===== src/rtl/ahb2apb_bus_arb_pkg.sv =====
// ahb2apb_bus_arb_pkg: constants and helpers for the bridge's AHB bus arbiter.
// Revision: 1.0
`default_nettype none

package ahb2apb_bus_arb_pkg;

  localparam int TENURE_W    = 8;
  localparam int MAX_MASTERS = 8;

  function automatic logic [TENURE_W-1:0] sat_inc(
    input logic [TENURE_W-1:0] value,
    input logic [TENURE_W-1:0] limit
  );
    return (value >= limit) ? value : value + 1'b1;
  endfunction

endpackage

`default_nettype wire


===== src/rtl/ahb_names_pkg.sv =====
// ahb_names_pkg: shared AHB signal encodings used across the ahb2apb bridge.
`default_nettype none

package ahb_names_pkg;

  typedef enum logic [1:0] {
    HTRANS_IDLE   = 2'b00,
    HTRANS_BUSY   = 2'b01,
    HTRANS_NONSEQ = 2'b10,
    HTRANS_SEQ    = 2'b11
  } htrans_e;

endpackage

`default_nettype wire


===== src/rtl/ahb2apb_bus_arb_rr_pick.sv =====
// rr_pick: combinational round-robin selector; searches last+1, last+2, ...
// modulo N with last itself checked final.
`default_nettype none

module rr_pick #(
  parameter int N = 4,
  localparam int MIDX = $clog2(N)
) (
  input  logic [N-1:0]    req,
  input  logic [MIDX-1:0] last,
  output logic [MIDX-1:0] next_idx,
  output logic            valid
);

  int cand;

  always_comb begin
    next_idx = '0;
    valid    = 1'b0;
    cand     = 0;
    for (int k = 1; k <= N; k++) begin
      cand = int'(last) + k;
      if (cand >= N) cand = cand - N;
      if (!valid && req[MIDX'(cand)]) begin
        valid    = 1'b1;
        next_idx = MIDX'(cand);
      end
    end
  end

endmodule

`default_nettype wire


===== src/rtl/ahb2apb_bus_arb.sv =====
// ahb2apb_bus_arb: round-robin AHB arbiter with tenure limit and lock support
// in front of the ahb2apb bridge slave port.
`default_nettype none

module ahb2apb_bus_arb
  import ahb_names_pkg::*;
  import ahb2apb_bus_arb_pkg::*;
#(
  parameter int NMASTER    = 4,
  parameter int MAX_TENURE = 16,
  localparam int MIDX = $clog2(NMASTER)
) (
  input  logic               clk,
  input  logic               reset,
  input  logic [NMASTER-1:0] hbusreq,
  input  logic [NMASTER-1:0] hlock,
  input  logic [1:0]         htrans,
  input  logic               hready,
  output logic [NMASTER-1:0] hgrant,
  output logic [MIDX-1:0]    hmaster,
  output logic               hmastlock
);

  logic [MIDX-1:0]     gnt_idx;
  logic [MIDX-1:0]     new_gnt;
  logic [MIDX-1:0]     pick_idx;
  logic                pick_valid;
  logic [TENURE_W-1:0] tenure;
  logic                expired;
  logic                other_req;
  logic                ap;

  rr_pick #(.N(NMASTER)) u_rr_pick (
    .req      (hbusreq),
    .last     (gnt_idx),
    .next_idx (pick_idx),
    .valid    (pick_valid)
  );

  always_comb begin
    hgrant          = '0;
    hgrant[gnt_idx] = 1'b1;
  end

  assign other_req = |(hbusreq & ~hgrant);
  assign expired   = (tenure == TENURE_W'(MAX_TENURE));

  // A burst is never broken in the middle of its SEQ beats, even when expired.
  always_comb begin
    ap = hready && !hlock[gnt_idx] &&
         (!hbusreq[gnt_idx] || (htrans == HTRANS_IDLE) ||
          (expired && (htrans != HTRANS_SEQ)));
    new_gnt = gnt_idx;
    if (ap) new_gnt = pick_valid ? pick_idx : '0;
  end

  always_ff @(posedge clk) begin
    if (reset) begin
      gnt_idx   <= '0;
      tenure    <= '0;
      hmaster   <= '0;
      hmastlock <= 1'b0;
    end else if (hready) begin
      gnt_idx   <= new_gnt;
      hmaster   <= gnt_idx;
      hmastlock <= hlock[gnt_idx];
      if (new_gnt != gnt_idx)
        tenure <= '0;
      else if (other_req)
        tenure <= sat_inc(tenure, TENURE_W'(MAX_TENURE));
    end
  end

endmodule

`default_nettype wire


===== config.mk =====
export PLATFORM = asap7
export DESIGN_NAME = ahb2apb_bus_arb
export DESIGN_NICKNAME = d
export VERILOG_FILES = /design/src/rtl/ahb2apb_bus_arb_pkg.sv /design/src/rtl/ahb_names_pkg.sv /design/src/rtl/ahb2apb_bus_arb_rr_pick.sv /design/src/rtl/ahb2apb_bus_arb.sv
export SDC_FILE = /design/constraint.sdc
export NUM_CORES = 1
export LEC_CHECK = 0
export ABC_CLOCK_PERIOD_IN_PS = 265
export BUFFER_PORTS_ARGS = -buffer_cell BUFx4_ASAP7_75t_R
export CAP_MARGIN = 20
export CORE_MARGIN = 0.75
export CORE_UTILIZATION = 40
export CORNER = TC
export DETAILED_ROUTE_END_ITERATION = 8
export PLACE_DENSITY = 0.63
export SETUP_SLACK_MARGIN = 30.0
export SLEW_MARGIN = 25
export SYNTH_ARGS = -nofsm -noshare
export SYNTH_HDL_FRONTEND = slang
export SYNTH_SLANG_ARGS = --single-unit

===== constraint.sdc =====
# times in ps, capacitances in fF
create_clock -name clk -period 265 [get_ports clk]
set_input_delay 39.75 -clock clk [delete_from_list [all_inputs] [get_ports clk]]
set_output_delay 39.75 -clock clk [all_outputs]
set_load 10 [all_outputs]

==> results.sh, run 1 <==
export IMPL_area_used_by_multi_input_combinational_logic_sq_um=9.36
export IMPL_fin_nets=182
export IMPL_syn_nets=132
export IMPL_ys_flop_type="DFFHQNx1"
export IMPL_grt_remaining_overflow=0
export IMPL_cts_sink_count=13
export IMPL_routed_via_density=5.90
export IMPL_final_instance_area_sq_um=21.1
export IMPL_synth_largest_area_cell="DFFHQNx1"
export IMPL_die_width_um=7.41
export IMPL_portBuffers=19
export IMPL_postRouteWirelength_um=306
export IMPL_crit_fanout=8
export IMPL_power_density_relative_to_cell_area_nw_per_um2=9000
export IMPL_antenna_cells_inserted=0
export IMPL_placed_cells=197
export IMPL_grt_pass1_wl_um=514
export IMPL_largest_net_degree_at_the_start_of_global_routing=11
export IMPL_floorplan_die_area_sq_um=54.9
export IMPL_power_clock_fraction_pct=25.1
export IMPL_final_period_minus_worst_setup_slack_ps=292
export IMPL_place_detailed_hpwl_um=239
export IMPL_clk_pin_slew_worst_paths_ps=27
export IMPL_flow_area_growth_from_synthesis_pct=51.0
export IMPL_worst_ir_drop_vdd_v=0.00776
export IMPL_timing_hold_worst_path_depth=2
export IMPL_finalCritPeriodShare_pct=110
export IMPL_fill_cells=182
export IMPL_total_switching_power_uw=58.9
export IMPL_worst_skew_pair_late_latency_ps=43
export IMPL_placedInstanceArea_sq_um=18.8
export IMPL_setup_repair_after_global_routing_missed_its_margin="true"
export IMPL_num_rows=21
export IMPL_max_slew_worst_pin_slew_ps=47.7
export IMPL_cp_data_required_time_ps=306
export IMPL_boundaryPins=20
export IMPL_slew_violations=0
export IMPL_yosys_cell_types_count=32
export IMPL_tritoncts_clock_tree="built"
export IMPL_basic_gate_share_of_the_synthesized_area_counting_and_or_nand_and_nor_cells_pct=34.3
export IMPL_synth_seq_cells=13
export IMPL_synth_comb_area_leader="simple AND/OR/NAND/NOR gates"
export IMPL_internal_power_uw=131
export IMPL_max_clock_freq_ghz=3.42
export IMPL_design_core_area_sq_um=33.4
export IMPL_yosys_area_top_type_share_pct=27.1
export IMPL_hold_violations=0
export IMPL_max_clock_path_buffers=2
export IMPL_clockRootBuffer="BUFx2"
export IMPL_adder_and_majority_cell_fraction_of_the_synthesized_area_pct=0
export IMPL_final_layout_size_suffix_gt1_share_pct=51.2
export IMPL_sequentialPowerShare_pct=33.7
export IMPL_hold_path_class="in -> reg"
export IMPL_timing_clock_skew_ps=4.11
export IMPL_start_util_pct=41.9
export IMPL_yosysWarnings=1
export IMPL_ff_latch_area_sq_um=3.81
export IMPL_detailedRoute_firstIterationViolations=29
export IMPL_drt_first_pass_iters=3
export IMPL_failed_checks="setup timing"
export IMPL_slew_headroom_pct=85.1
export IMPL_layout_setup_ws_ps=-27.1
export IMPL_power_switching_fraction_pct=31.0
export IMPL_via_count=1240
export IMPL_async_flop_share_pct=0
export IMPL_timing_critical_path_from_type="flip-flop"
export IMPL_average_wire_per_cell_in_the_routed_design_um=1.46
export IMPL_cap_viol_max_count=0
export IMPL_gr_usage_all_layers_pct=7.71
export IMPL_antenna_violating_nets_post_route=0
export IMPL_post_synth_main_area_contributors="DFFHQNx1 27%, AO21x1 9.4%, NAND2x1 5.6%"
export IMPL_worstPathArrival_ps=333
export IMPL_synth_avg_cell_area_sq_um=0.117
export IMPL_routabilityCongestion=0.486
export IMPL_seq_area_frac_synth_pct=27.1
export IMPL_ff2ff_path_depth=8
export IMPL_remaining_drc_errors=0
export IMPL_vertical_die_dimension_um=7.41
export IMPL_instances_no_fill=210
export IMPL_fin_worst_hold_slack_ps=21.6
export IMPL_layout_core_utilization_pct=63.2
export IMPL_htree_levels=1
export IMPL_worst_setup_path_type="reg -> reg"
export IMPL_post_synth_inst_count=119
export IMPL_first_global_vias=1191
export IMPL_run_status="finished with violations"
export IMPL_critPathCaptureType="flip-flop"
export IMPL_synth_compound_area_share_pct=29.7
export IMPL_power_leakage_nw=23.7
export IMPL_power_frac_comb_pct=41.2
export IMPL_synth_xor_area_share_pct=0
export IMPL_number_of_clock_buffers_inserted_by_tritoncts=3
export IMPL_setup_violations_final=11
export IMPL_synthesis_area_sq_um=14.0
==> metrics by stage <==
step	power [mW]	setup slack (ps)	setup TNS, ps
after floorplan	0.113	-33.3	-134
after global placement	0.134	-35.7	-319
after detailed placement	0.134	-39.9	-346
after CTS	0.189	-27.7	-251
after global routing	0.197	-36.2	-349
final	0.190	-27.1	-253
==> power groups by stage <==
stage	Combinational [mW]	Sequential [mW]	Clock (mW)
global placement	0.0678	0.0662	0
detailed placement	0.0681	0.0662	0
CTS	0.0765	0.0640	0.0489
floorplan	0.0460	0.0667	0
finish	0.0783	0.0640	0.0476
global route	0.0818	0.0642	0.0510
==> worst paths after layout <==
| kind | to | startpoint | slack, ps |
|---|---|---|---|
| max | tenure[2] | gnt_idx[1] | -27 |
| min reg2reg | tenure[7] | tenure[7] | 54 |
| min | gnt_idx[0] | reset | 22 |
| max reg2reg | tenure[2] | gnt_idx[1] | -27 |
==> synth_stat cells, types with 4 or more instances <==
library cell,number
AO21x1,15
DFFHQNx1,13
INVx1,13
NAND2x1,9
AND2x2,8
NOR2x1,7
OA21x2,7
OR3x1,5
AND3x1,4
AOI211x1,4
==> worst max-delay path, cell delays in order (launching register included) <==
cell and delay [ps]:
DFFHQNx2 82, OR2x6 33, OA211x2 36, AOI211x1 20, OA21x2 32, BUFx6f 19, AO32x1 25, AOI211x1 18
AO21x1 25
==> timing repair <==
item,CTS,global route
gates resized for setup,22,2
setup endpoints to repair,14,15
hold buffers,0,0
gates cloned,0,0
pin swaps,13,5
setup buffers,5,4
==> layout by cell type, fill, tap and decap left out, types with 4 or more instances in the layout <==
cell type  instances
AND2x2             6
OR3x1              5
BUFx4             15
BUFx6f             6
NOR2x1             7
AO21x1            14
INVx1             12
NAND2x1            9
DFFHQNx1          12
BUFx3             25
AOI211x1           4
OA21x2             7
==> layer usage <==
layer  global-route usage [%]  wire (um)
M2                       17.1        120
M4                       3.38         34
M5                       1.27          3
M6                          0          0
M7                          0          0
M3                       15.8        148
==> kinds of logic (layout without fill, tap and decap cells) <==
logic type	Yosys count	after routing
buf+inv	20	69
simple gates	49	49
compound gates	37	37
flops	13	13
==> cell type report <==
cell class | count | area share (%)
tap | 42 | 5.81
multi-input combinational | 86 | 44.4
sequential | 13 | 18.0
inverter | 15 | 3.73
timing repair buffer | 50 | 26.1
clock buffer | 4 | 2.00
==> registers in the layout, indices dropped and copies added, names as in the netlist <==
signal and flops:
hmastlock 1, gnt_idx 2, tenure 8, hmaster 2
Power figures use the tool's default switching activity.
==> run 2: changes to the inputs <==
- SKIP_CTS_REPAIR_TIMING: not set -> 1
==> run 2 against run 1 <==
Compared with the run above:
- the flow still finishes with violations (setup timing)
- sequential cell count is the same
- combinational power decreased by 5.0%
- register-to-register slack barely moved
- final area decreased by 3.3%
- utilization down 2.1 points
- worst setup slack better by 0.37 ps
- clock skew is 0.075 ps lower
- wire length down 1.6%
- critical endpoint unchanged
==> results.sh, run 2 (synthesis gave the netlist of run 1 again) <==
export IMPL_run_status="finished with violations"
export IMPL_failed_checks="setup timing"
export IMPL_clk_pin_slew_worst_paths_ps=24
export IMPL_timing_critical_path_from_type="flip-flop"
export IMPL_design_core_area_sq_um=33.4
export IMPL_antenna_cells_inserted=0
export IMPL_place_detailed_hpwl_um=239
export IMPL_reg2reg_slack_ps=-27
export IMPL_tritoncts_clock_tree="built"
export IMPL_largest_net_degree_at_the_start_of_global_routing=11
export IMPL_boundaryPins=20
export IMPL_worst_path_most_repeated_cell="AOI211x1"
export IMPL_finalCritPeriodShare_pct=110
export IMPL_ff2ff_path_depth=8
export IMPL_cp_num_cells=8
export IMPL_power_leakage_nw=21.8
export IMPL_max_clock_path_buffers=2
export IMPL_detailedRoute_firstIterationViolations=26
export IMPL_slowest_stage="DFFHQNx2"
export IMPL_flow_area_growth_from_synthesis_pct=46.0
export IMPL_leading_cell_type_in_the_layout_fill_and_taps_excluded="BUFx3"
export IMPL_cts_sink_count=13
export IMPL_slew_headroom_pct=85.2
export IMPL_grt_pass1_wl_um=491
export IMPL_final_cell_mix="25 x BUFx3, 16 x BUFx4, 14 x AO21x1"
export IMPL_remaining_drc_errors=0
export IMPL_via_count=1217
export IMPL_die_width_um=7.41
export IMPL_final_period_minus_worst_setup_slack_ps=292
export IMPL_portBuffers=19
export IMPL_timing_critical_path_cells="OR2x6, OA211x2, AOI211x1, OA21x2, BUFx6f, AO32x1, AOI211x1, AO21x1"
export IMPL_reg_largest_list="tenure: 8 flops, gnt_idx: 2 flops, hmaster: 2 flops"
export IMPL_layout_setup_ws_ps=-26.8
export IMPL_pre_cts_slack_ps=-39.9
export IMPL_htree_levels=1
export IMPL_hold_path_class="in -> reg"
export IMPL_antenna_violating_nets_post_route=0
export IMPL_grt_remaining_overflow=0
export IMPL_gr_usage_all_layers_pct=7.37
export IMPL_slew_violations=0
export IMPL_postRouteWirelength_um=301
export IMPL_floorplan_die_area_sq_um=54.9
export IMPL_hold_violations=0
export IMPL_clockRootBuffer="BUFx2"
export IMPL_max_flop_register="tenure"
export IMPL_cp_data_required_time_ps=306
export IMPL_worst_setup_path_type="reg -> reg"
export IMPL_timing_clock_skew_ps=4.03
export IMPL_worstPathArrival_ps=333
export IMPL_critPathTopFamily="compound AO/OA/AOI/OAI gates"
export IMPL_layout_core_utilization_pct=61.1
export IMPL_critical_path_n_buffers_inverters=1
export IMPL_num_rows=21
export IMPL_timing_hold_worst_path_depth=2
export IMPL_number_of_clock_buffers_inserted_by_tritoncts=3
export IMPL_vertical_die_dimension_um=7.41
export IMPL_max_clock_freq_ghz=3.43
export IMPL_m3_wirelength_um=145
export IMPL_worst_skew_pair_late_latency_ps=43
export IMPL_final_layout_size_suffix_gt1_share_pct=49.7
export IMPL_max_slew_worst_pin_slew_ps=47.5
export IMPL_crit_fanout=8
export IMPL_fill_cells=192
export IMPL_largest_register_ff_count=8
export IMPL_crit_path_max_incr_delay_ps=81
export IMPL_power_density_relative_to_cell_area_nw_per_um2=9120
export IMPL_routed_via_density=5.88
export IMPL_cap_viol_max_count=0
export IMPL_worst_ir_drop_vdd_v=0.00760
export IMPL_ff_latch_area_sq_um=3.81
export IMPL_fin_nets=179
export IMPL_drt_first_pass_iters=2
export IMPL_m4_wirelength_um=26
export IMPL_setup_violations_final=10
export IMPL_first_global_vias=1164
export IMPL_routabilityCongestion=0.486
export IMPL_critPathCaptureType="flip-flop"
export IMPL_average_wire_per_cell_in_the_routed_design_um=1.45
export IMPL_area_used_by_multi_input_combinational_logic_sq_um=9.36
export IMPL_start_util_pct=41.9
export IMPL_fin_worst_hold_slack_ps=21.8
export IMPL_wire_length_on_m2_um=124
export IMPL_setup_repair_after_global_routing_missed_its_margin="true"
export IMPL_finalSetupTns_ps=-240
==> run 2: changes by cell type in the layout (fill, tap and decap cells not counted) <==
cell     before  now
BUFx12f       3    1
BUFx4        15   16
BUFx4f        1    0
BUFx6f        6    5
INVx1        12   13
INVx2         2    1
==> run 2: stage by stage <==
step / power [mW] / cells / instance area (sq um)
after floorplan: 0.113 / 119 / 14.2
after global placement: 0.134 / 197 / 18.8
after detailed placement: 0.134 / 197 / 18.8
after CTS: 0.181 / 201 / 19.3
after global routing: 0.193 / 207 / 20.4
final: 0.186 / 207 / 20.4
==> run 2: layout make-up <==
cell class                      instances  area share, %
Multi-Input combinational cell         86           45.9
Timing Repair Buffer                   47           23.6
Sequential cell                        13           18.7
Tap cell                               42           6.00
Inverter                               15           3.79
Clock buffer                            4           2.07
==> run 2: layer usage <==
layer	share of wire [%]	vias up	global-route usage, %
M7	0	-	0
M6	0	0	0
M5	1.0	0	1.27
M4	8.6	7	3.22
M3	48	63	15.1
M2	41	636	16.2
M1	-	511	-
==> run 2: worst paths after layout <==
path / start / end
hold / removal: reset / hmastlock
setup reg to reg: gnt_idx[1] / tenure[2]
hold reg to reg: tenure[7] / tenure[7]
setup / recovery: gnt_idx[1] / tenure[2]
==> run 2: power by group <==
| part | switching [mW] | leakage (nW) | internal [mW] | total, mW |
|---|---|---|---|---|
| clock | 0.0202 | 0.512 | 0.0274 | 0.0476 |
| combinational | 0.0355 | 18.4 | 0.0389 | 0.0744 |
| sequential | 0.00239 | 2.93 | 0.0616 | 0.0640 |
| total | 0.0581 | 21.8 | 0.128 | 0.186 |
==> run 3: changes to the inputs <==
- ABC_AREA: not set -> 1
- CORE_ASPECT_RATIO: not set -> 1.2
- PLACE_DENSITY: 0.63 -> 0.62
- TNS_END_PERCENT: not set -> 30
==> run 3 against run 2 <==
Compared with the run above:
- the flow still finishes with violations (setup timing)
- wire length rose by 14%
- synthesized cell count rose by 34%
- non-clock buffer count rose by 13
- hold slack improved by 31 ps
- via count rose by 15%
- utilization fell by 4.2 points
- sequential share of layout area fell by 4.2 points
- combinational power rose to 3.4 times the previous value
- final area rose by 29%
==> results.sh, run 3 <==
export IMPL_via_count=1399
export IMPL_synth_avg_cell_area_sq_um=0.121
export IMPL_async_flop_share_pct=0
export IMPL_first_global_vias=1399
export IMPL_gr_usage_all_layers_pct=6.43
export IMPL_place_detailed_hpwl_um=287
export IMPL_htree_levels=1
export IMPL_grt_remaining_overflow=0
export IMPL_ys_flop_type="DFFHQNx1"
export IMPL_placedInstanceArea_sq_um=24.6
export IMPL_vertical_die_dimension_um=9.11
export IMPL_worst_ir_drop_vdd_v=0.00249
export IMPL_portBuffers=19
export IMPL_crit_fanout=7
export IMPL_detailedRoute_firstIterationViolations=7
export IMPL_max_clock_path_buffers=2
export IMPL_failed_checks="setup timing"
export IMPL_area_used_by_multi_input_combinational_logic_sq_um=13.3
export IMPL_cp_data_required_time_ps=298
export IMPL_largest_net_degree_at_the_start_of_global_routing=14
export IMPL_final_instance_area_sq_um=26.2
export IMPL_worst_setup_path_type="reg -> reg"
export IMPL_post_synth_main_area_contributors="DFFHQNx1 20%, OAI21x1 11%, NOR2x1 9.5%"
export IMPL_floorplan_die_area_sq_um=71.4
export IMPL_fin_nets=232
export IMPL_slew_violations=0
export IMPL_start_util_pct=41.9
export IMPL_postRouteWirelength_um=342
export IMPL_timing_clock_skew_ps=2.85
export IMPL_critPathCaptureType="flip-flop"
export IMPL_synthTopCellsByCount="21 x INVx1, 21 x NOR2x1, 19 x OAI21x1, 15 x NAND2x1, 13 x DFFHQNx1"
export IMPL_cap_viol_max_count=0
export IMPL_m4_wirelength_um=13
export IMPL_leading_cell_type_in_the_layout_fill_and_taps_excluded="BUFx3"
export IMPL_synth_largest_area_cell="DFFHQNx1"
export IMPL_layout_setup_ws_ps=-96.6
export IMPL_syn_nets=173
export IMPL_hold_violations=0
export IMPL_wire_length_on_m2_um=118
export IMPL_yosys_cell_types_count=28
export IMPL_design_core_area_sq_um=46.1
export IMPL_seq_area_frac_synth_pct=19.6
export IMPL_final_cell_mix="36 x BUFx3, 21 x NOR2x1, 20 x INVx1"
export IMPL_max_flop_register="tenure"
export IMPL_m3_wirelength_um=194
export IMPL_reg_largest_list="tenure: 8 flops, gnt_idx: 2 flops, hmaster: 2 flops"
export IMPL_layout_core_utilization_pct=56.9
export IMPL_post_synth_inst_count=160
export IMPL_routabilityCongestion=0.504
export IMPL_final_period_minus_worst_setup_slack_ps=362
export IMPL_power_density_relative_to_cell_area_nw_per_um2=14200
export IMPL_finalSetupTns_ps=-780
export IMPL_number_of_clock_buffers_inserted_by_tritoncts=3
export IMPL_final_layout_size_suffix_gt1_share_pct=51.8
export IMPL_ff_latch_area_sq_um=3.79
export IMPL_yosys_area_top_type_share_pct=19.6
export IMPL_max_slew_worst_pin_slew_ps=129
export IMPL_antenna_violating_nets_post_route=0
export IMPL_synthesis_area_sq_um=19.3
export IMPL_timing_critical_path_from_type="flip-flop"
export IMPL_finalCritPeriodShare_pct=136
export IMPL_run_status="finished with violations"
export IMPL_slew_headroom_pct=59.6
export IMPL_average_wire_per_cell_in_the_routed_design_um=1.26
export IMPL_fill_cells=281
export IMPL_setup_repair_after_global_routing_missed_its_margin="true"
export IMPL_grt_pass1_wl_um=575
export IMPL_fin_worst_hold_slack_ps=52.5
export IMPL_power_leakage_nw=25.5
export IMPL_synth_seq_cells=13
export IMPL_routed_via_density=5.14
export IMPL_yosysWarnings=1
export IMPL_tritoncts_clock_tree="built"
export IMPL_worstPathArrival_ps=394
export IMPL_flow_area_growth_from_synthesis_pct=35.8
export IMPL_setup_violations_final=10
export IMPL_drt_first_pass_iters=2
export IMPL_clockRootBuffer="BUFx2"
export IMPL_boundaryPins=20
export IMPL_cts_sink_count=13
export IMPL_max_clock_freq_ghz=2.77
export IMPL_clk_pin_slew_worst_paths_ps=26
export IMPL_largest_register_ff_count=8
export IMPL_worst_skew_pair_late_latency_ps=42
export IMPL_die_width_um=7.84
export IMPL_antenna_cells_inserted=0
export IMPL_hold_path_class="in -> reg"
export IMPL_num_rows=27
export IMPL_pre_cts_slack_ps=-102
export IMPL_remaining_drc_errors=0
==> run 3: cell count changes after synthesis, moves of 6 or more <==
cell	delta
INVx1	+8
NOR2x2	+7
NAND2x1	+6
OAI21x1	+17
AO21x1	-13
NOR2x1	+14
AOI21x1	+7
NAND2x2	+8
==> run 3: cell families (layout without fill, tap and decap cells) <==
| logic type | after synthesis | in the layout | share of synthesized area, % |
|---|---|---|---|
| AND/OR/NAND/NOR | 75 | 75 | 42.1 |
| AO/OA/AOI/OAI | 35 | 35 | 20.8 |
| buffers and inverters | 32 | 90 | 13.1 |
| flip-flops | 13 | 13 | 19.6 |
| XOR/XNOR | 5 | 5 | 4.23 |
==> run 3: critical path, stage by stage (launching register included) <==
cell	delay (ps)
DFFHQNx1	65
BUFx6f	29
BUFx3	22
AND2x2	21
OAI21x1	22
AND3x1	31
INVx1	11
AOI21x1	20
INVx2	14
NAND2x2	15
NAND2x2	12
NAND2x2	12
OAI21x1	17
BUFx6f	25
AND2x2	21
NOR2x1	11
==> run 3: final timing paths <==
path,start,depth (start not counted),slack [ps],endpoint
setup / recovery,gnt_idx[0],15,-97,tenure[1]
hold reg to reg,tenure[6],2,73,tenure[6]
setup reg to reg,gnt_idx[0],15,-97,tenure[1]
hold / removal,hready,4,53,hmaster[1]
==> run 3: power by group <==
group | switching, mW | internal, mW | leakage (nW)
Sequential | 0.00449 | 0.0696 | 2.91
Clock | 0.0201 | 0.0274 | 0.512
Combinational | 0.134 | 0.117 | 22.1
==> run 3: metrics by stage <==
| stage | std cells | total power [mW] |
|---|---|---|
| 4_1_cts | 264 | 0.356 |
| 2_1_floorplan | 160 | 0.260 |
| 3_3_place_gp | 260 | 0.307 |
| 3_5_place_dp | 260 | 0.309 |
| 5_1_grt | 272 | 0.387 |
| 6_report | 272 | 0.372 |
==> run 3: per-layer routing <==
metal  GRT usage [%]  part of all wire (%)
M7                 0                     0
M3              14.8                    57
M6                 0                     0
M4              1.38                   3.8
M5              2.85                   4.7
M2              11.8                    35
==> run 3: layout make-up <==
type | instances | area share [%]
Multi-Input combinational cell | 115 | 50.6
Timing Repair Buffer | 60 | 22.2
Sequential cell | 13 | 14.5
Tap cell | 54 | 6.01
Inverter | 26 | 5.12
Clock buffer | 4 | 1.61
